File: src/rtl/lvds_serdes_multilane.sv
// ---------------------------------------------------------------------------
// lvds_serdes_multilane
//   Multi-lane, single-clock serializer/deserializer with per-lane word
//   alignment on a reserved training pattern.
//
//   Tx: one LANES*DATA_WIDTH word is accepted per DATA_WIDTH-cycle frame.
//   Each lane shifts its slice out MSB-first at one bit per clock. When no
//   word is offered at a frame boundary the lane sends TRAIN_PATTERN.
//   Rx: every lane hunts for TRAIN_PATTERN independently, confirms it on
//   LOCK_COUNT consecutive frame boundaries, then delivers non-training
//   words with a one-cycle strobe.
//
// Ports
//   clk_sys        sole clock, serial bit rate
//   reset          synchronous, active-high
//   tx_data_in     per-lane tx slices, lane l = [l*DATA_WIDTH +: DATA_WIDTH]
//   tx_data_valid  tx word offered
//   tx_data_ready  word accepted this cycle (frame boundary, not in reset)
//   tx_lvds_out_p  serial out, positive leg (one bit per lane)
//   tx_lvds_out_n  serial out, negative leg (~tx_lvds_out_p)
//   rx_lvds_in_p   serial in, single-ended (one bit per lane)
//   loopback       1: lane l receives tx_lvds_out_p[l]
//   rx_realign     pulse, returns all lanes to SEARCH
//   rx_data_out    received per-lane words
//   rx_data_valid  per-lane one-cycle strobe for its slice
//   rx_locked      lane is framed and delivering data
// ---------------------------------------------------------------------------
module lvds_serdes_multilane #(
  parameter int unsigned          DATA_WIDTH    = 8,
  parameter int unsigned          LANES         = 2,
  parameter logic [DATA_WIDTH-1:0] TRAIN_PATTERN = 8'hF0,
  parameter int unsigned          LOCK_COUNT    = 4
) (
  input  logic                          clk_sys,
  input  logic                          reset,
  input  logic [LANES*DATA_WIDTH-1:0]   tx_data_in,
  input  logic                          tx_data_valid,
  output logic                          tx_data_ready,
  output logic [LANES-1:0]              tx_lvds_out_p,
  output logic [LANES-1:0]              tx_lvds_out_n,
  input  logic [LANES-1:0]              rx_lvds_in_p,
  input  logic                          loopback,
  input  logic                          rx_realign,
  output logic [LANES*DATA_WIDTH-1:0]   rx_data_out,
  output logic [LANES-1:0]              rx_data_valid,
  output logic [LANES-1:0]              rx_locked
);

  localparam int unsigned    CW     = (DATA_WIDTH > 1) ? $clog2(DATA_WIDTH) : 1;
  localparam int unsigned    MW     = $clog2(LOCK_COUNT + 1);
  localparam logic [CW-1:0]  LAST   = CW'(DATA_WIDTH - 1);
  localparam logic [MW-1:0]  LOCK_N = MW'(LOCK_COUNT);

  typedef enum logic [1:0] {
    SEARCH,
    VERIFY,
    LOCKED
  } rx_state_e;

  // -------------------------------------------------------------------------
  // Tx: shared frame counter, per-lane shift registers
  // -------------------------------------------------------------------------
  logic [CW-1:0]                      bit_cnt_q, bit_cnt_d;
  logic                               tx_boundary;
  logic [LANES-1:0][DATA_WIDTH-1:0]   tx_sr_q, tx_sr_d;

  always_comb begin
    tx_boundary = (bit_cnt_q == LAST);
    bit_cnt_d   = tx_boundary ? '0 : bit_cnt_q + 1'b1;
    tx_sr_d     = tx_sr_q;
    for (int unsigned l = 0; l < LANES; l++) begin
      if (tx_boundary) begin
        tx_sr_d[l] = tx_data_valid ? tx_data_in[l*DATA_WIDTH +: DATA_WIDTH]
                                   : TRAIN_PATTERN;
      end else begin
        tx_sr_d[l] = {tx_sr_q[l][DATA_WIDTH-2:0], 1'b0};
      end
    end
  end

  always_ff @(posedge clk_sys) begin
    if (reset) begin
      bit_cnt_q <= LAST;
      tx_sr_q   <= '0;
    end else begin
      bit_cnt_q <= bit_cnt_d;
      tx_sr_q   <= tx_sr_d;
    end
  end

  // Ready is gated by reset so the source never sees an acceptance that the
  // reset is about to discard.
  assign tx_data_ready = tx_boundary & ~reset;

  always_comb begin
    tx_lvds_out_p = '0;
    for (int unsigned l = 0; l < LANES; l++) begin
      tx_lvds_out_p[l] = tx_sr_q[l][DATA_WIDTH-1];
    end
  end

  assign tx_lvds_out_n = ~tx_lvds_out_p;

  // -------------------------------------------------------------------------
  // Rx: one independent framer per lane
  // -------------------------------------------------------------------------
  for (genvar g = 0; g < LANES; g++) begin : g_lane
    logic                    rx_bit;
    logic [DATA_WIDTH-2:0]   sr_q, sr_d;
    logic [DATA_WIDTH-1:0]   window;
    logic [CW-1:0]           phase_q, phase_d;
    logic [MW-1:0]           match_q, match_d, match_inc;
    rx_state_e               state_q, state_d;
    logic [DATA_WIDTH-1:0]   data_q, data_d;
    logic                    valid_q, valid_d;
    logic                    locked_q;
    logic                    rx_boundary;
    logic                    is_train;

    assign rx_bit      = loopback ? tx_lvds_out_p[g] : rx_lvds_in_p[g];
    // The window includes the bit arriving this cycle, so a word whose last
    // bit is on the wire now is judged now and strobed on the next cycle.
    assign window      = {sr_q, rx_bit};
    assign rx_boundary = (phase_q == LAST);
    assign is_train    = (window == TRAIN_PATTERN);
    assign match_inc   = match_q + 1'b1;

    always_comb begin
      sr_d    = window[DATA_WIDTH-2:0];
      phase_d = rx_boundary ? '0 : phase_q + 1'b1;
      match_d = match_q;
      state_d = state_q;
      data_d  = data_q;
      valid_d = 1'b0;
      // Realign overrides everything, including a SEARCH hit and a LOCKED
      // data strobe in the same cycle; the presented data is left untouched.
      if (rx_realign) begin
        state_d = SEARCH;
        match_d = '0;
      end else begin
        unique case (state_q)
          SEARCH: begin
            if (is_train) begin
              // Restart framing so the next boundary lands exactly one word
              // after this hit.
              phase_d = '0;
              match_d = MW'(1);
              state_d = VERIFY;
            end
          end
          VERIFY: begin
            if (rx_boundary) begin
              if (is_train) begin
                match_d = match_inc;
                if (match_inc == LOCK_N) state_d = LOCKED;
              end else begin
                match_d = '0;
                state_d = SEARCH;
              end
            end
          end
          LOCKED: begin
            if (rx_boundary && !is_train) begin
              data_d  = window;
              valid_d = 1'b1;
            end
          end
          default: begin
            state_d = SEARCH;
            match_d = '0;
          end
        endcase
      end
    end

    always_ff @(posedge clk_sys) begin
      if (reset) begin
        sr_q     <= '0;
        phase_q  <= '0;
        match_q  <= '0;
        state_q  <= SEARCH;
        data_q   <= '0;
        valid_q  <= 1'b0;
        locked_q <= 1'b0;
      end else begin
        sr_q     <= sr_d;
        phase_q  <= phase_d;
        match_q  <= match_d;
        state_q  <= state_d;
        data_q   <= data_d;
        valid_q  <= valid_d;
        locked_q <= (state_d == LOCKED);
      end
    end

    assign rx_data_out[g*DATA_WIDTH +: DATA_WIDTH] = data_q;
    assign rx_data_valid[g]                        = valid_q;
    assign rx_locked[g]                            = locked_q;
  end

endmodule

File: config.mk
export PLATFORM = asap7
export DESIGN_NAME = lvds_serdes_multilane
export DESIGN_NICKNAME = d
export VERILOG_FILES = /design/src/rtl/lvds_serdes_multilane.sv
export SDC_FILE = /design/constraint.sdc
export NUM_CORES = 1
export LEC_CHECK = 0
export BUFFER_PORTS_ARGS = -buffer_cell BUFx2_ASAP7_75t_R
export CORE_UTILIZATION = 61
export CORNER = BC
export DETAILED_ROUTE_END_ITERATION = 8
export HOLD_SLACK_MARGIN = 12.0
export PLACE_DENSITY = 0.92
export SYNTH_ARGS = -nofsm -noshare
export SYNTH_HDL_FRONTEND = slang
export SYNTH_SLANG_ARGS = --single-unit
File: constraint.sdc
# times in ps, capacitances in fF
create_clock -name clk_sys -period 570 [get_ports clk_sys]
set_clock_uncertainty 10 [all_clocks]
set_input_delay 57 -clock clk_sys [delete_from_list [all_inputs] [get_ports clk_sys]]
set_output_delay 57 -clock clk_sys [all_outputs]
set_load 2 [all_outputs]
* Word level (Yosys, flattened, before mapping) *
Index checks and enable logic that the tools add are counted.

cells by class
  muxes and demuxes = 37
  reduce and logical (&&, ||, !) cells = 14
  bitwise logic cells = 8
  equal/unequal tests = 17
  add/sub/neg operators = 5

operator list
  operator               number
  $mux W3                15
  $mux W8                4
  $mux W2                10
  $pmux W3 S3            2
  $eq A8 B8 Y1 const B   2
  $add A3 B1 Y3 const B  5
  $eq A3 B3 Y1 const B   5
  $pmux W2 S3            2
  $reduce_and A3 Y1      4
  $reduce_or A3 Y1       3
  $eq A2 B2 Y1 const B   4
  $ne A2 B2 Y1 const B   4
  $not A1 Y1             6
  $eq A2 B1 Y1 const B   2
  $logic_not A2 Y1       2
  $mux W1                4
  $logic_and A1 B1 Y1    2
  $logic_not A1 Y1       2
  $not A2 Y2             1
  $reduce_or A2 Y1       1
  $and A1 B1 Y1          1

word-level totals
  input port bits = 23
  register bits = 69
  logic and storage cells = 100
  output and inout port bits = 25

* Longest topological paths before layout *
Gate-level depths: netlist of run 1.

  depth after elaboration = 8
  gate-level depth with buffers = 9
  mapped depth without buffers = 6

* Worst setup path after synthesis of run 1 *
OpenSTA, ideal clock, no wires.

  path kind = register to register
  start point = register g_lane[0].phase_q[0]
  end point = register g_lane[0].data_q[7]
  path buffers = 2
  period minus slack after synthesis = 210.9 ps
  library setup time = 15.2 ps
  slack = 359.1 ps
  cell stages (with the launch flop) = 8
  required time = 544.8 ps
  data arrival time = 185.7 ps
  cell sequence = DFFHQNx1 OR3x1 OR4x1 AO21x1 BUFx6f BUFx12f NAND2x1 OA211x2

on the way
  word-level cells in the longest chain between the ends = 3

RTL lines
  item                         RTL line  RTL
  from (decl)                  111       logic [CW-1:0] phase_q, phase_d;
  from (signal assigned)       187       phase_q <= phase_d;
  $eq A3 B3 Y1                 124       assign rx_boundary = (phase_q == LAST);
  $logic_and A1 B1 Y1          163       if (rx_boundary && !is_train) begin
  $reduce_and A3 Y1 (no line)  -
  to (signal assigned)         190       data_q <= data_d;
  to (decl)                    114       logic [DATA_WIDTH-1:0] data_q, data_d;

No other way between the ends.
A chain may end at the register's enable or synchronous reset.

* Worst setup path in the final report of run 1 *
  start point = register bit_cnt_q[0]
  end point = output port tx_data_ready

on the way
  word-level cells in the longest chain between the ends = 2

RTL lines
  item                    RTL line  RTL
  from (decl)             63        logic [CW-1:0] bit_cnt_q, bit_cnt_d;
  from (signal assigned)  86        bit_cnt_q <= bit_cnt_d;
  $eq A3 B3 Y1            68        tx_boundary = (bit_cnt_q == LAST);
  $and A1 B1 Y1           93        assign tx_data_ready = tx_boundary & ~reset;
  to (decl)               38        output logic tx_data_ready,

No other way between the ends.

==> results of run 1 <==
[stage by stage]
step | hold slack, ps | setup slack (ps) | cell area [um2]
6_report | 17.1 | 327 | 46.5
5_1_grt | 14.0 | 320 | 46.5
4_1_cts | 15.5 | 326 | 46.5
3_5_place_dp | 28.0 | 307 | 44.5
3_3_place_gp | 26.8 | 309 | 44.5
2_1_floorplan | 26.0 | 359 | 41.0
[cell families after synthesis]
kind of cell              share of synthesized area (%)
buffers and inverters                              8.89
AOI/OAI and AO/OA                                  16.7
and+or+nand+nor                                    25.9
DFF                                                47.7
xor gates and xnor gates                          0.782
[power groups by stage]
stage	clock (uW)	combinational, uW	sequential, uW
after floorplan	0	26.3	197
after global placement	0	31.3	197
after detailed placement	0	31.7	197
after CTS	138	32.2	190
after global routing	144	33.5	190
final	138	32.1	190
[registers in the layout, summed over array words and instances (netlist names), 3 cells and up]
register and flops:
g_lane.sr_q 14, tx_sr_q 14, bit_cnt_q 3, g_lane.data_q 16, g_lane.match_q 6, g_lane.phase_q 6
g_lane.state_q 4
[cells in the mapped netlist (6+ instances only)]
master / n / area [um2]
BUFx2: 16 / 1.17
NOR2x1: 30 / 2.62
DFFHQNx1: 67 / 19.5
AO21x1: 17 / 1.49
OA211x2: 18 / 2.10
NAND2x1: 16 / 1.40
OA21x2: 17 / 1.74
INVx1: 44 / 1.92
AND2x2: 12 / 1.05
OR3x1: 16 / 1.40
OR2x2: 6 / 0.525
AND3x1: 22 / 1.92
[critical path: cells and delay by family (launching register included)]
kind          cells  cell delay (ps)
buf+inv           1               19
simple gates      2               61
flops             1               48
[cell type report]
cell class / instances / share of cell area, %
multi-input cells: 180 / 38.3
flip-flops and latches: 67 / 42.0
well taps: 60 / 3.76
inverters: 45 / 4.26
repair buffers: 49 / 7.68
clock buffers: 14 / 3.67
clock inverters: 2 / 0.313
[metal layers]
layer | wire, um | share of wire (%)
M3 | 314 | 48
M7 | 0 | 0
M2 | 239 | 36
M4 | 79 | 12
M5 | 27 | 4.1
M6 | 0 | 0
[worst max path at each step]
stage	from	endpoint	slack, ps	depth (start not counted)
2_1_floorplan	g_lane[0].phase_q[0]	g_lane[0].data_q[7]	359	7
3_3_place_gp	reset	g_lane[0].data_q[2]	309	3
3_5_place_dp	reset	g_lane[0].data_q[6]	307	3
4_1_cts	bit_cnt_q[0]	tx_data_ready	326	3
5_1_grt	bit_cnt_q[0]	tx_data_ready	320	3
6_report	bit_cnt_q[0]	tx_data_ready	327	3
==> qor.csv, run 1 <==
metric,value,unit
status,"complete, no violations",
grtUsagem4,4.56,%
drt_iter0_markers,51,
htreeDepth,3,
finalNonFillerCells,417,
clock_path_buffers,2,
drv_cap,0,
avgSynthCellArea,0.132,um2
cp.arrival,176,ps
fin_crit,243,ps
endpoint_kind,primary output,
ctsHoldBuffers,2,
final_common_cell,DFFHQNx1,
grt_first_pass_wirelength,1110,um
layout.area.seq,19.5,um2
grt_usage,8.45,%
nets,375,
num_vias,2682,
avgViaCountPerCell,6.43,
async_reset_ff_share,0,%
synth_ff_type,DFFHQNx1,
yosys_warnings,1,
min_period_over_period,42.6,%
hp-start,tx_data_valid,
worstPathRequired,503,ps
cts_tree,built,
die_h,10.2,um
io_pins,48,
overflow,0,
synth_cell_types,31,
cts_buffers,9,
max-slew-margin-rel,53.3,%
clk_pin_slew_worst_paths,24,ps
start_util,62.1,%
p_sw,85.3,uW
crit_slowest_cell,DFFHQNx1,
final_hold_viol_count,0,
worstPathMaxFanout,10,
core.rowCount,30,
core-area,66.0,um2
intPower,274,uW
wl_per_cell,1.58,um
rsz0062_at_grt,no,
p_seq_share,52.7,%
postCtsResizedCells,0,
root_buffer,BUFx2,
route.detailed.drc,0,
setup_viol,0,
ant_nets,0,
syn_nets,334,
clkPwrFrac,38.4,%
use_m2,17.6,%
insertion_delay,46,ps
grt_busiest_layer,M2,
crit_chain,OR3x1 > NOR2x1 > BUFx2,
holdPathEnd,tx_sr_q[0],
grt_max_degree,34,
die_x,10.2,um
cp_slowest_stage_delay,48,ps
io_buffers,47,
irDropWorstVdd,1.85,mV
n_fill_cell,314,
p_leak,0.0286,uW
gp_congestion,0.559,
hold_path.class,primary input to flip-flop,
clock.fmax,4120,MHz
critPathKind,flip-flop to primary output,
antenna_cells,0,
reg2reg_to,g_lane[0].data_q[0],
synth_cells,311,
drive_gt1_share,34.7,%
cts.sinks,67,
ff2ff_path_depth,5,
cp-start-kind,flip-flop,
final.setup.tns,0,ps
r2r_slack,337,ps
slew_violations,0,
syn-cell-area,41.0,um2
switching_share,23.7,%
drt_wl_total,660,um
max_slew.worst_pin.slew,149,ps
multi_input_area,17.8,um2
powerDensity,7740,nW/um2
p_comb_share,8.9,%
hpwl,472,um
grt_pass1_vias,2547,
layout_common_cells,"DFFHQNx1, BUFx2, INVx1",
die-area,104,um2
cts_setup_buffers,0,
reg2reg_from,g_lane[0].phase_q[0],
first_pass_iters,3,
gr-usage-m3,16.1,%
dpl.cell_count,399,
ys_ff_latch,67,
synth-seq-area-share,47.7,%
area_growth,13.4,%
min_path_cells,2,
fin_util,70.4,%
power,360,uW
(Power assumes the default switching activity.)
==> inputs of run 2 (changes only) <==
Settings changed: CORE_UTILIZATION 61 to 57, PLACE_DENSITY 0.92 to 0.87.
Clock period 570 ps to 230 ps, I/O delays scaled along.
==> run 2 against run 1 <==
Die area up 5.6%. Combinational power grew to 3.3 times the previous value. Sequential cell count did not move. Largest power group unchanged. Non-clock buffer count rose by 59. Critical endpoint unchanged. Total power rose to 2.6 times the previous value. Hold slack lost 3.3 ps.
==> qor.csv, run 2 (synthesized netlist as in run 1, its figures left out) <==
metric,value,unit,change
clock.fmax,4730,MHz,
max-slew-margin-rel,77.2,%,+24 points
cp-start-kind,flip-flop,,
overflow,0,,unchanged
max_slew.worst_pin.slew,73.1,ps,-76.3 ps
insertion_delay,46,ps,about the same
drv_cap,0,,unchanged
ant_nets,0,,unchanged
layout_common_cells,"BUFx2, DFFHQNx1, INVx1",,
grt_max_degree,23,,-32%
core-area,70.5,um2,+6.8%
crit_chain,OR3x1 > NOR2x1 > BUFx2,,
wl_per_cell,1.52,um,-4.2%
die_x,10.5,um,+2.8%
endpoint_kind,primary output,,
cp_slowest_stage_delay,47,ps,about the same
powerDensity,18300,nW/um2,+140%
hpwl,476,um,+0.72%
die_h,10.5,um,+2.8%
largest-register,g_lane.data_q,,
io_pins,48,,unchanged
status,"complete, no violations",,
cts.sinks,67,,unchanged
critPathKind,flip-flop to primary output,,
area_growth,25.0,%,
grt_usage,8.43,%,-0.027 points
avgViaCountPerCell,6.19,,-3.7%
crit_slowest_cell,DFFHQNx1,,
setup_viol,0,,unchanged
irDropWorstVdd,5.83,mV,+210%
rsz0062_at_grt,no,,
slew_violations,0,,unchanged
placed_cell_area,45.4,um2,+2.0%
dpl.cell_count,409,,+2.5%
hp-start,tx_data_in[12],,
clock_path_buffers,2,,unchanged
n_fill_cell,325,,+3.5%
min_period_over_period,92.0,%,
final_common_cell,BUFx2,,
first_pass_iters,4,,+1
die-area,110,um2,+5.6%
reg.largest.list,"g_lane.data_q (16), g_lane.sr_q (14), tx_sr_q (14)",,
finalNonFillerCells,478,,+15%
num_vias,2960,,+10%
grt_first_pass_wirelength,1200,um,+8.5%
final_cell_area,51.2,um2,+10%
hold_path.class,primary input to flip-flop,,
p_leak,0.0321,uW,+12%
power,937,uW,+160%
nets,434,,+16%
io_buffers,47,,unchanged
crit_path_end,tx_data_ready,,
crit_path_start,bit_cnt_q[0],,
largest_reg_flops,16,,unchanged
antenna_cells,0,,unchanged
drt_iter0_markers,94,,+84%
drt_wl_total,725,um,+9.8%
cts_buffers,9,,unchanged
worstPathRequired,197,ps,-306 ps
ff2ff_path_depth,7,,+2
grt_pass1_vias,2731,,+7.2%
drive_gt1_share,44.0,%,+9.3 points
root_buffer,BUFx2,,
r2r_slack,22,ps,-315 ps
final.setup.tns,0,ps,unchanged
htreeDepth,3,,unchanged
final_hold_viol_count,0,,unchanged
route.detailed.drc,0,,unchanged
clk_pin_slew_worst_paths,27,ps,+2 ps
gp_congestion,0.618,,+11%
cp.arrival,179,ps,+3 ps
fin_crit,212,ps,
reg2reg_from,bit_cnt_q[0],,
core.rowCount,31,,+3.3%
cts_tree,built,,
start_util,58.1,%,-3.9 points
reg2reg_to,tx_sr_q[3],,
worstPathMaxFanout,10,,unchanged
-- run 2: cell types whose count changed in the layout (fill, tap and decap cells not counted) --
cell,previous run,this run
BUFx3,0,6
INVx3,2,1
BUFx2,60,109
BUFx6f,0,2
BUFx4f,0,3
-- run 2: what timing repair did --
item / 4_1_cts / 5_1_grt
setup buffers: 0 / 0
resized for setup: 0 / 0
hold buffers: 51 / 2
endpoints found under the hold margin: 43 / 2
-- run 2: critical path: cells and delay by family, from the launching register on --
family	cells	cell delay [ps]
flip-flops	1	47
AND/OR/NAND/NOR	2	64
buffers and inverters	1	20
-- run 2: per-stage QoR --
stage | utilization (%) | hold WS (ps) | worst slack, ps
detailed placement | 64.4 | 25.2 | 23.7
CTS | 72.5 | 12.8 | 21.2
floorplan | - | 13.0 | 19.1
finish | 72.7 | 13.8 | 18.4
global placement | 64.4 | 25.0 | 26.3
global route | 72.7 | 12.5 | 12.0
-- run 2: how the worst min path moves through the flow --
stage | to | slack (ps) | depth (start not counted)
2_1_floorplan | tx_sr_q[0] | 13 | 1
3_3_place_gp | tx_sr_q[0] | 25 | 2
3_5_place_dp | tx_sr_q[8] | 25 | 2
4_1_cts | g_lane[0].sr_q[6] | 13 | 4
5_1_grt | tx_sr_q[12] | 12 | 4
6_report | tx_sr_q[12] | 14 | 4
-- run 2: layout make-up --
class / instances / area, um2 / share of cell area (%)
Multi-Input combinational cell: 180 / 17.8 / 34.8
Clock inverter: 1 / 0.0729 / 0.142
Tap cell: 62 / 1.81 / 3.53
Timing Repair Buffer: 108 / 8.11 / 15.8
Inverter: 45 / 1.98 / 3.87
Clock buffer: 15 / 1.91 / 3.73
Sequential cell: 67 / 19.5 / 38.1
-- run 2: per-layer routing --
layer / wire (um) / up-vias / global-route usage [%]
M5: 28 / 0 / 3.59
M1: - / 1222 / -
M3: 351 / 152 / 16.5
M2: 282 / 1540 / 17.9
M7: 0 / - / 0
M6: 0 / 0 / 0
M4: 63 / 46 / 3.38
-- run 2: power breakdown --
group | switching (uW) | internal [uW]
Combinational | 48.4 | 57.7
Sequential | 10.9 | 458
Clock | 161 | 201
Total | 220 | 717
